$ cat config.mk
export PLATFORM = asap7
export DESIGN_NAME = truth_table_sweeper_flat
export DESIGN_NICKNAME = d
export VERILOG_FILES = /design/src/rtl/truth_table_sweeper_pkg.sv /design/src/rtl/truth_table_sweeper_if.sv /design/src/rtl/truth_table_sweeper_dwell_timer.sv /design/src/rtl/truth_table_sweeper.sv /design/src/flat_wrapper.sv
export SDC_FILE = /design/constraint.sdc
export NUM_CORES = 1
export LEC_CHECK = 0
export BUFFER_PORTS_ARGS = -buffer_cell BUFx2_ASAP7_75t_R
export CAP_MARGIN = 0
export CORE_MARGIN = 1
export CORE_UTILIZATION = 30
export CORNER = TC
export DETAILED_ROUTE_END_ITERATION = 16
export SLEW_MARGIN = 10
export SYNTH_ARGS = -nofsm -noshare
export SYNTH_HDL_FRONTEND = slang
export SYNTH_SLANG_ARGS = --single-unit
$ cat constraint.sdc
# times in ps, capacitances in fF
create_clock -name clk -period 390 [get_ports clk]
set_input_delay 78 -clock clk [delete_from_list [all_inputs] [get_ports clk]]
set_output_delay 78 -clock clk [all_outputs]
set_load 10 [all_outputs]
$ cat src/rtl/truth_table_sweeper_pkg.sv
// truth_table_sweeper_pkg: shared FSM state type, dwell limits and counter width helper
package truth_table_sweeper_pkg;

    typedef enum logic [1:0] {IDLE, SWEEP, DONE} state_t;

    localparam int DWELL_MIN = 2;
    localparam int DWELL_MAX = 65535;

    // Dwell counter only ever holds DWELL-1 down to 0.
    function automatic int cnt_w(input int dwell);
        return $clog2(dwell);
    endfunction

endpackage

$ cat src/rtl/truth_table_sweeper_if.sv
// truth_table_sweeper_if: sweeper <-> function-under-test and result bus
// master: sweeper side (drives abcd and results, reads start and f_in)
// slave : environment side (drives start and f_in, reads abcd and results)
interface truth_table_sweeper_if #(parameter int N_IN = 4);
    logic                 start;
    logic                 f_in;
    logic [N_IN-1:0]      abcd;
    logic                 busy;
    logic                 done;
    logic [2**N_IN-1:0]   table_out;
    logic [N_IN:0]        minterm_count;

    modport master (
        input  start, f_in,
        output abcd, busy, done, table_out, minterm_count
    );

    modport slave (
        output start, f_in,
        input  abcd, busy, done, table_out, minterm_count
    );
endinterface

$ cat src/rtl/truth_table_sweeper_dwell_timer.sv
// truth_table_sweeper_dwell_timer: loadable down-counter timing each vector's dwell
// clk, rst : clock, synchronous active-high reset (count -> 0)
// load     : force count to load_val
// reload   : reload load_val when the count reaches 0 (back-to-back dwells)
// load_val : value loaded, normally DWELL-1
// expire   : count is 0 and no load is happening this cycle
module truth_table_sweeper_dwell_timer #(
    parameter int W = 5
) (
    input  logic         clk,
    input  logic         rst,
    input  logic         load,
    input  logic         reload,
    input  logic [W-1:0] load_val,
    output logic         expire
);
    logic [W-1:0] count_q, count_d;
    logic         zero;

    always_comb begin
        zero    = count_q == '0;
        count_d = (load || (reload && zero)) ? load_val : zero ? count_q : count_q - W'(1);
        expire  = zero && !load;
    end

    always_ff @(posedge clk) begin
        if (rst) count_q <= '0;
        else     count_q <= count_d;
    end
endmodule

$ cat src/rtl/truth_table_sweeper.sv
// truth_table_sweeper: steps every input vector through a combinational function and captures its truth table
// clk, rst : clock, synchronous active-high reset
// bus      : start/f_in in; abcd, busy, done, table_out, minterm_count out (all registered)
module truth_table_sweeper
    import truth_table_sweeper_pkg::*;
#(
    parameter int N_IN  = 4,
    parameter int DWELL = 20
) (
    input  logic                   clk,
    input  logic                   rst,
    truth_table_sweeper_if.master  bus
);
    localparam int              NV   = 2**N_IN;
    localparam int              CW   = cnt_w(DWELL);
    localparam logic [N_IN-1:0] LAST = N_IN'(NV - 1);

    if (DWELL < DWELL_MIN || DWELL > DWELL_MAX) begin : g_bad_dwell
        $error("truth_table_sweeper: DWELL out of range");
    end

    state_t          state_q, state_d;
    logic [N_IN-1:0] idx_q, idx_d;
    logic            busy_q, busy_d;
    logic            done_q, done_d;
    logic [NV-1:0]   tbl_q, tbl_d;
    logic [N_IN:0]   mc_q, mc_d;
    logic            load, reload, expire;

    // Counter restarts on every vector except the last, so it sits at 0 once the sweep ends.
    assign load   = state_q == IDLE && bus.start;
    assign reload = state_q == SWEEP && idx_q != LAST;

    truth_table_sweeper_dwell_timer #(.W(CW)) u_timer (
        .clk      (clk),
        .rst      (rst),
        .load     (load),
        .reload   (reload),
        .load_val (CW'(DWELL - 1)),
        .expire   (expire)
    );

    always_comb begin
        state_d = state_q;
        idx_d   = idx_q;
        busy_d  = busy_q;
        done_d  = 1'b0;
        tbl_d   = tbl_q;
        mc_d    = mc_q;
        case (state_q)
            IDLE: if (bus.start) begin
                state_d = SWEEP;
                busy_d  = 1'b1;
                idx_d   = '0;
                tbl_d   = '0;
                mc_d    = '0;
            end
            SWEEP: if (expire) begin
                tbl_d[idx_q] = bus.f_in;
                mc_d         = mc_q + (N_IN+1)'(bus.f_in);
                if (idx_q == LAST) begin
                    state_d = DONE;
                    busy_d  = 1'b0;
                    done_d  = 1'b1;
                end else begin
                    idx_d = idx_q + N_IN'(1);
                end
            end
            default: state_d = IDLE;
        endcase
    end

    always_ff @(posedge clk) begin
        if (rst) begin
            state_q <= IDLE;
            idx_q   <= '0;
            busy_q  <= 1'b0;
            done_q  <= 1'b0;
            tbl_q   <= '0;
            mc_q    <= '0;
        end else begin
            state_q <= state_d;
            idx_q   <= idx_d;
            busy_q  <= busy_d;
            done_q  <= done_d;
            tbl_q   <= tbl_d;
            mc_q    <= mc_d;
        end
    end

    assign bus.abcd          = idx_q;
    assign bus.busy          = busy_q;
    assign bus.done          = done_q;
    assign bus.table_out     = tbl_q;
    assign bus.minterm_count = mc_q;
endmodule

$ cat src/flat_wrapper.sv
// flat-port wrapper written by rule: the top's interface ports become plain ports
module truth_table_sweeper_flat import truth_table_sweeper_pkg::*;
#(
    parameter int N_IN  = 4,
    parameter int DWELL = 20
)
  (clk, rst, bus_start, bus_f_in, bus_abcd, bus_busy, bus_done, bus_table_out, bus_minterm_count);
  truth_table_sweeper_if #(.N_IN(N_IN)) bus_i ();
  input  logic clk;
  input  logic rst;
  input wire logic [$bits(bus_i.start)-1:0] bus_start;
  input wire logic [$bits(bus_i.f_in)-1:0] bus_f_in;
  output wire logic [$bits(bus_i.abcd)-1:0] bus_abcd;
  output wire logic [$bits(bus_i.busy)-1:0] bus_busy;
  output wire logic [$bits(bus_i.done)-1:0] bus_done;
  output wire logic [$bits(bus_i.table_out)-1:0] bus_table_out;
  output wire logic [$bits(bus_i.minterm_count)-1:0] bus_minterm_count;
  assign bus_i.start = bus_start;
  assign bus_i.f_in = bus_f_in;
  assign bus_abcd = bus_i.abcd;
  assign bus_busy = bus_i.busy;
  assign bus_done = bus_i.done;
  assign bus_table_out = bus_i.table_out;
  assign bus_minterm_count = bus_i.minterm_count;
  truth_table_sweeper #(.N_IN(N_IN), .DWELL(DWELL)) u_core (.clk(clk), .rst(rst), .bus(bus_i));
endmodule
$ cat asap7_excerpts/config.mk
# From asap7/config.mk (excerpt)
# A value set with ?= is a default, which the design's own settings replace.
export DONT_USE_CELLS          = *x1p*_ASAP7* *xp*_ASAP7*
export DONT_USE_CELLS          += SDF* ICG*
export IO_PLACER_H             ?= M4
export IO_PLACER_V             ?= M5
export MIN_ROUTING_LAYER       ?= M2
export MIN_CLK_ROUTING_LAYER   ?= M4
export MAX_ROUTING_LAYER       ?= M7
$ cat asap7_excerpts/tech.lef
# From asap7/lef/asap7_tech_1x_201209.lef (excerpt)
LAYER M2
  TYPE ROUTING ;
  DIRECTION HORIZONTAL ;
  WIDTH 0.018 ;
  PITCH 0.045 0.036 ;
END M2
LAYER M3
  TYPE ROUTING ;
  DIRECTION VERTICAL ;
  PITCH 0.036 ;
  WIDTH 0.018 ;
END M3
LAYER M4
  TYPE ROUTING ;
  DIRECTION HORIZONTAL ;
  PITCH 0.048 ;
  WIDTH 0.024 ;
END M4
LAYER M5
  TYPE ROUTING ;
  DIRECTION VERTICAL ;
  PITCH 0.048 ;
  WIDTH 0.024 ;
END M5
LAYER M6
  TYPE ROUTING ;
  DIRECTION HORIZONTAL ;
  PITCH 0.064 ;
  WIDTH 0.032 ;
END M6
LAYER M7
  TYPE ROUTING ;
  DIRECTION VERTICAL ;
  PITCH 0.064 ;
  WIDTH 0.032 ;
  TYPE ROUTING ;
  DIRECTION VERTICAL ;
END M7
# From asap7/lef/asap7sc7p5t_28_R_1x_220121a.lef (excerpt)
SITE asap7sc7p5t
  CLASS CORE ;
  SIZE 0.054 BY 0.270 ;
END asap7sc7p5t
$ cat asap7_excerpts/setRC.tcl
# From asap7/setRC.tcl (excerpt)
# Resistance in kohm and capacitance in fF, per um of wire. Final timing uses extracted values instead.
set_layer_rc -layer M2 -resistance 4.62311E-02 -capacitance 1.84542E-01
set_layer_rc -layer M3 -resistance 3.63251E-02 -capacitance 1.53955E-01
set_layer_rc -layer M4 -resistance 2.03083E-02 -capacitance 1.89434E-01
set_layer_rc -layer M5 -resistance 1.93005E-02 -capacitance 1.71593E-01
set_layer_rc -layer M6 -resistance 1.18619E-02 -capacitance 1.76146E-01
set_layer_rc -layer M7 -resistance 1.25311E-02 -capacitance 1.47030E-01
set_wire_rc -signal -resistance 3.23151E-02 -capacitance 1.73323E-01
set_wire_rc -clock -resistance 5.13971E-02 -capacitance 1.44549E-01
$ cat asap7_excerpts/cells.lib
/* An excerpt, not the whole library; the values are those that the flow read. It holds, for a
   selection of cell families, the type with the most total area after synthesis. It also covers
   part of the worst setup path after layout. Some of that path's arcs have their delay table, in
   full. Further tables are examples, with their first few index points only. Units and nominal
   conditions, the same in each file, are given once. Everything else is left out. */
/* asap7/lib/NLDM/asap7sc7p5t_AO_RVT_TT_nldm_211120.lib.gz */
library (asap7sc7p5t_AO_RVT_TT_nldm_211120) {
  delay_model : table_lookup;
  capacitive_load_unit (1,ff);
  leakage_power_unit : "1pW";
  time_unit : "1ps";
  voltage_unit : "1V";
  nom_temperature : 25;
  nom_voltage : 0.7;
  operating_conditions (PVT_0P7V_25C) {
    process : 1;
    temperature : 25;
    voltage : 0.7;
  }
  cell (AO32x1_ASAP7_75t_R) {
    area : 0.11664;
    leakage_power () {
      value : 118.948;
    }
    pin (Y) {
      direction : output;
      function : "(A1 * A2 * A3) + (B1 * B2)";
    }
    pin (A1) {
      direction : input;
      capacitance : 0.502399;
    }
    pin (A2) {
      direction : input;
      capacitance : 0.416872;
    }
    pin (A3) {
      direction : input;
      capacitance : 0.465327;
    }
    pin (B1) {
      direction : input;
      capacitance : 0.443051;
    }
    pin (B2) {
      direction : input;
      capacitance : 0.401133;
    }
  }
}
/* asap7/lib/NLDM/asap7sc7p5t_INVBUF_RVT_TT_nldm_220122.lib.gz */
library (asap7sc7p5t_INVBUF_RVT_TT_nldm_211120) {
  lu_table_template (delay_template_7x7_x1) {
    variable_1 : input_net_transition;
    variable_2 : total_output_net_capacitance;
  }
  cell (BUFx2_ASAP7_75t_R) {
    area : 0.0729;
    pin (Y) {
      direction : output;
      function : "A";
      timing () {
        related_pin : "A";
        timing_sense : positive_unate;
        timing_type : combinational;
        cell_rise (delay_template_7x7_x1) {
          index_1 ("5, 10, 20, 40, 80, 160, 320");
          index_2 ("1.44, 2.88, 5.76, 11.52, 23.04, 46.08, 92.16");
          values ( \
            "17.1391, 20.4947, 26.5415, 38.1179, 60.9729, 106.576, 197.685", \
            "18.9382, 22.2233, 28.3809, 39.8884, 62.7182, 108.327, 199.436", \
            "22.2077, 25.515, 31.5351, 43.0399, 65.9169, 111.526, 202.637", \
            "27.6291, 31.04, 37.1229, 48.6769, 71.4952, 117.088, 208.215", \
            "34.9755, 38.488, 44.615, 56.2311, 79.1033, 124.755, 215.846", \
            "44.65, 48.4698, 54.6971, 66.3408, 89.2373, 135.164, 226.117", \
            "56.8816, 61.3067, 67.9985, 79.7046, 102.412, 148.057, 239.265" \
          );
        }
      }
    }
    pin (A) {
      direction : input;
      capacitance : 0.534279;
    }
  }
  cell (INVx1_ASAP7_75t_R) {
    area : 0.04374;
    pin (Y) {
      direction : output;
      function : "!A";
      timing () {
        related_pin : "A";
        timing_sense : negative_unate;
        timing_type : combinational;
        cell_rise (delay_template_7x7_x1) {
          index_1 ("5, 10, 20, 40, 80, 160, 320");
          index_2 ("0.72, 1.44, 2.88, 5.76, 11.52, 23.04, 46.08");
          values ( \
            "6.90715, 9.84125, 15.5755, 26.9756, 49.6911, 95.0852, 185.841", \
            "8.69936, 11.6159, 17.3129, 28.738, 51.4415, 96.774, 187.526", \
            "11.5932, 15.2686, 21.1646, 32.4575, 55.0418, 100.506, 191.151", \
            "15.6899, 20.6986, 28.2361, 39.9619, 62.513, 107.798, 198.791", \
            "21.0838, 28.1233, 38.7407, 54.3196, 77.9532, 123.03, 213.516", \
            "28.5652, 38.3047, 53.061, 74.7708, 106.1, 154.007, 243.749", \
            "38.8422, 52.0426, 72.259, 102.852, 146.785, 210.057, 305.864" \
          );
        }
      }
    }
    pin (A) {
      direction : input;
      capacitance : 0.619928;
    }
  }
}
/* asap7/lib/NLDM/asap7sc7p5t_OA_RVT_TT_nldm_211120.lib.gz */
library (asap7sc7p5t_OA_RVT_TT_nldm_211120) {
  cell (OAI21x1_ASAP7_75t_R) {
    area : 0.11664;
    leakage_power () {
      value : 140.085;
    }
    pin (Y) {
      direction : output;
      function : "(!A1 * !A2) + (!B)";
    }
    pin (A1) {
      direction : input;
      capacitance : 1.1124;
    }
    pin (A2) {
      direction : input;
      capacitance : 0.952497;
    }
    pin (B) {
      direction : input;
      capacitance : 1.25069;
    }
  }
}
/* asap7/lib/NLDM/asap7sc7p5t_SEQ_RVT_TT_nldm_220123.lib */
library (asap7sc7p5t_SEQ_RVT_TT_nldm_220123) {
  lu_table_template (delay_template_7x7) {
    variable_1 : input_net_transition;
    variable_2 : total_output_net_capacitance;
  }
  power_lut_template (passive_power_template_7x1) {
    variable_1 : input_transition_time;
  }
  cell (DFFHQNx1_ASAP7_75t_R) {
    area : 0.2916;
    leakage_power () {
      value : 229.737;
    }
    pin (QN) {
      direction : output;
      function : "IQN";
      timing () {
        related_pin : "CLK";
        timing_sense : non_unate;
        timing_type : rising_edge;
        cell_fall (delay_template_7x7) {
          index_1 ("5, 10, 20, 40, 80, 160, 320");
          index_2 ("0.72, 1.44, 2.88, 5.76, 11.52, 23.04, 46.08");
          values ( \
            "45.3965, 50.6291, 58.9449, 71.3712, 92.0028, 130.155, 205.035", \
            "47.1353, 52.3665, 60.6831, 73.1098, 93.7363, 131.906, 206.78", \
            "50.4067, 55.6394, 63.9543, 76.3841, 97.0178, 135.181, 210.049", \
            "56.0443, 61.2689, 69.5821, 82.014, 102.663, 140.816, 215.688", \
            "63.7522, 69.0054, 77.3232, 89.7627, 110.403, 148.556, 223.446", \
            "74.2208, 79.4393, 87.7537, 100.194, 120.85, 159.017, 233.905", \
            "88.24, 93.4425, 101.744, 114.199, 134.848, 173.039, 247.907" \
          );
        }
      }
    }
    pin (CLK) {
      direction : input;
      capacitance : 0.474736;
      internal_power () {
        when : "(!D * !QN)";
        fall_power (passive_power_template_7x1) {
          index_1 ("5, 10, 20");
          values ( \
            "0.573837, 0.570405, 0.564506" \
          );
        }
      }
    }
    pin (D) {
      direction : input;
      capacitance : 0.558822;
    }
    ff (IQN,IQNN) {
      clocked_on : "CLK";
      next_state : "!D";
    }
  }
}
/* asap7/lib/NLDM/asap7sc7p5t_SIMPLE_RVT_TT_nldm_211120.lib.gz */
library (asap7sc7p5t_SIMPLE_RVT_TT_nldm_211120) {
  power_lut_template (power_template_7x7_x1) {
    variable_1 : input_transition_time;
    variable_2 : total_output_net_capacitance;
  }
  cell (AND3x1_ASAP7_75t_R) {
    area : 0.08748;
    leakage_power () {
      value : 100.76;
    }
    pin (Y) {
      direction : output;
      function : "(A * B * C)";
      internal_power () {
        related_pin : "C";
        rise_power (power_template_7x7_x1) {
          index_1 ("5, 10");
          index_2 ("0.72, 1.44");
          values ( \
            "0.0961498, 0.100344", \
            "0.092988, 0.09699" \
          );
        }
      }
    }
    pin (A) {
      direction : input;
      capacitance : 0.589755;
    }
    pin (B) {
      direction : input;
      capacitance : 0.553015;
    }
    pin (C) {
      direction : input;
      capacitance : 0.55229;
    }
  }
}
Use of the excerpt's cells after synthesis
instances and area
  library cell      count  total area (um2)
  DFFHQNx1          34     9.914
  AND3x1            23     2.012
  OAI21x1           17     1.983
  AO32x1            12     1.400
  INVx1             32     1.400
  BUFx2             8      0.583
  other types (21)  73     8.223
  total             199    25.515

Worst setup path after layout, arc by arc
Loads are pin plus wire capacitance. Wire resistance can move a delay away from a plain table lookup.

start of the path
  path type = reg-to-output
  clock arrival at the launching flip-flop = 51.9 ps

arcs
  library cell  pins     edge in and out  input wire delay (ps)  input slew (ps)  load capacitance (fF)  arc delay (ps)  arrival at the output (ps)
  DFFHQNx1      CLK->QN  rise->fall       0.0                    34.0             9.10                   91.9            143.8
  INVx1         A->Y     fall->rise       0.7                    78.3             6.52                   56.5            201.0
  BUFx2         A->Y     rise->rise       0.6                    72.7             10.17                  51.7            253.3

at the end point
  arrival time = 254.0 ps
  required time = 312.0 ps
  setup slack = 58.0 ps

==> flow_metrics.tcl <==
set metrics [dict create \
    grt_use_total_pct 5.113 \
    required_ps 312 \
    critPathMaxStageDelay_ps 92 \
    yosysSeqAreaShare_pct 38.86 \
    fin_skew_ps 4.688 \
    clk_path_buf_depth 2 \
    totalWireLength_um 512 \
    nets 229 \
    layout_commonest_cell "BUFx2" \
    crit_path_start "u_core.bus.abcd[2]$_SDFFE_PP0P_" \
    cts_hold_buf 0 \
    start_util_pct 31.19 \
    power_density_mw_per_mm2 7081 \
    placed_cell_area_um2 28.58 \
    hold_class "in -> reg" \
    reg2reg_from "u_core.state_q[1]$_SDFFE_PP0P_" \
    comb_power_share_pct 19.0 \
    port-buffer-count 30 \
    final_cell_mix "35 x BUFx2, 34 x DFFHQNx1, 32 x INVx1" \
    switching_share_pct 31.76 \
    yosys_register_bits 34 \
    cts_tree "done" \
    path_max_fanout 13 \
    setup.worst_path.start_class "flop" \
    period_needed_ps 332.0 \
    path_clk_slew_ps 34 \
    synth_warnings 1 \
    num_antenna_cells 0 \
    die-area_um2 125.9 \
    cp-end-kind "primary output" \
    finalCritPeriodShare_pct 85.14 \
    rsz0062_at_grt "false" \
    design_area_um2 29.20 \
    setup_tns_ps 0 \
    ant_nets 0 \
    synthTopCellsByArea "DFFHQNx1 39%, AND3x1 7.9%, OAI21x1 7.8%" \
    yosysUniqueCellTypes 27 \
    critPathKind "reg -> out" \
    htree_levels 2 \
    arrival_ps 254 \
    tightest_slew_ps 190.1 \
    peakVddDrop_mv 1.537 \
    dp_worst_setup_slack_ps 74.22 \
    synth.avg_cell_area_um2 0.1282 \
    synth_fp_nets 203 \
    worstHoldStart "rst" \
    design.core.area_um2 81.79 \
    setup_violations 0 \
    syn-cell-area_um2 25.52 \
    grt_pass1_vias 1776 \
    cts_sinks 34 \
    crit_chain "INVx1 -> BUFx2" \
    seqPwrFrac_pct 54.2 \
    place.gp.congestion 0.5187 \
    drtPass1Iterations 4 \
    yosys.area.top_type "DFFHQNx1" \
    num_vias 1923 \
    outcome "complete, no violations" \
    r2r_setup_slack_ps 73 \
    cts_setup_buffers 0 \
    gr-total-overflow 0 \
    finalCoreUtilization_pct 35.70 \
    timing.max_cap.violations 0 \
    cts_resized 0 \
    grt_max_degree 23 \
    cts_root_buffer "BUFx2" \
    die_w_um 11.22 \
    fmax_mhz 3012 \
    slew_violations 0 \
    slew_headroom_pct 40.59 \
    routedWlPerCell_um 1.753 \
    via_per_inst 6.586 \
    intPower_mw 0.1411 \
    finalHoldViolations 0 \
    p_leak_nw 25.05 \
    worstSkewPairLatency_ps 52 \
    dr.first_iter.drc_count 59 \
    area_growth_pct 14.46 \
    setup_ws_ps 57.95 \
    hpwlAfterDp_um 380.7 \
    synth_top_area_share_pct 38.86 \
    cts_buffers 5 \
    p_sw_mw 0.06567 \
    grt_pass1_wl_um 825 \
    ios 31 \
    layout-drive-gt1-share_pct 29.65 \
    critPathSlowestCell "DFFHQNx1" \
    drc 0 \
    hold_slack_ps 45.30 \
    die_h_um 11.22 \
    n_fill_cell 422 \
    synthCells 199 \
    clockPowerShare_pct 26.9 \
    rows 33 \
]
[power groups by stage]
| stage | Combinational, mW | Clock [mW] | Sequential [mW] |
|---|---|---|---|
| CTS | 0.0393 | 0.0579 | 0.112 |
| floorplan | 0.0369 | 0 | 0.116 |
| finish | 0.0392 | 0.0556 | 0.112 |
| global route | 0.0411 | 0.0607 | 0.112 |
| detailed placement | 0.0392 | 0 | 0.117 |
| global placement | 0.0390 | 0 | 0.116 |
[worst paths after layout]
kind / endpoint / cells after the start
worst max register to register: u_core.bus.abcd[3]$_SDFFE_PP0P_ / 4
worst min-delay path: u_core.u_timer.count_q[1]$_SDFFE_PP0P_ / 2
worst max-delay path: bus_abcd[2] / 2
worst min register to register: u_core.bus.busy$_SDFFE_PP0P_ / 2
[cell families (layout without fill, tap and decap cells)]
logic type / after synthesis / after routing / synth area share (%)
AO/OA/AOI/OAI: 60 / 60 / 27.60
buffers and inverters: 44 / 71 / 9.943
flip-flops: 34 / 34 / 38.86
AND/OR/NAND/NOR: 61 / 61 / 23.60
[flip-flops by register name, summed over array words and instances, names as in the netlist]
signal                    count
u_core.bus.minterm_count      5
u_core.bus.abcd               4
u_core.u_timer.count_q        5
u_core.state_q                2
u_core.bus.busy               1
u_core.bus.table_out         16
u_core.bus.done               1
[cell usage after synthesis]
cell       n
AO21x1     7
OA21x2     7
NOR2x1     7
OAI21x1   17
AND3x2     1
AND5x1     2
NAND2x1    4
AND3x1    23
INVx1     32
BUFx4f     1
AND5x2     1
AO33x2     6
BUFx2      8
AOI211x1   1
AND4x1    10
OR5x1      2
AOI21x1    6
DFFHQNx1  34
OR4x1      1
AO32x1    12
NAND3x1    1
AND2x2     6
OR2x2      2
AO31x2     1
BUFx6f     3
OA211x2    3
AND3x4     1
[routing by layer]
layer | vias to the layer above | routed length (um) | GRT usage [%]
M5 | 0 | 8 | 1.106
M1 | 774 | - | -
M7 | - | 0 | 0
M4 | 17 | 52 | 2.324
M3 | 105 | 237 | 9.757
M6 | 0 | 0 | 0
M2 | 1027 | 214 | 11.74
[worst max-delay path, delay by kind of cell, from the launching register on]
kind                   cells  cell delay (ps)
buffers and inverters      2              108
DFF                        1               92
[metrics by stage]
stage / instances / power [mW]
after floorplan: 199 / 0.1524
after global placement: 284 / 0.1555
after detailed placement: 284 / 0.1559
after CTS: 292 / 0.2091
after global routing: 292 / 0.2140
final: 292 / 0.2068
[cell type report]
cell class / count / area, um2 / area share (%)
Clock buffer: 6 / 0.4811 / 1.648
Inverter: 32 / 1.400 / 4.793
Tap cell: 66 / 1.925 / 6.590
Timing Repair Buffer: 31 / 2.274 / 7.788
Clock inverter: 2 / 0.1458 / 0.4993
Multi-Input combinational cell: 121 / 13.06 / 44.73
Sequential cell: 34 / 9.914 / 33.95
Power figures use the tool's default switching activity.
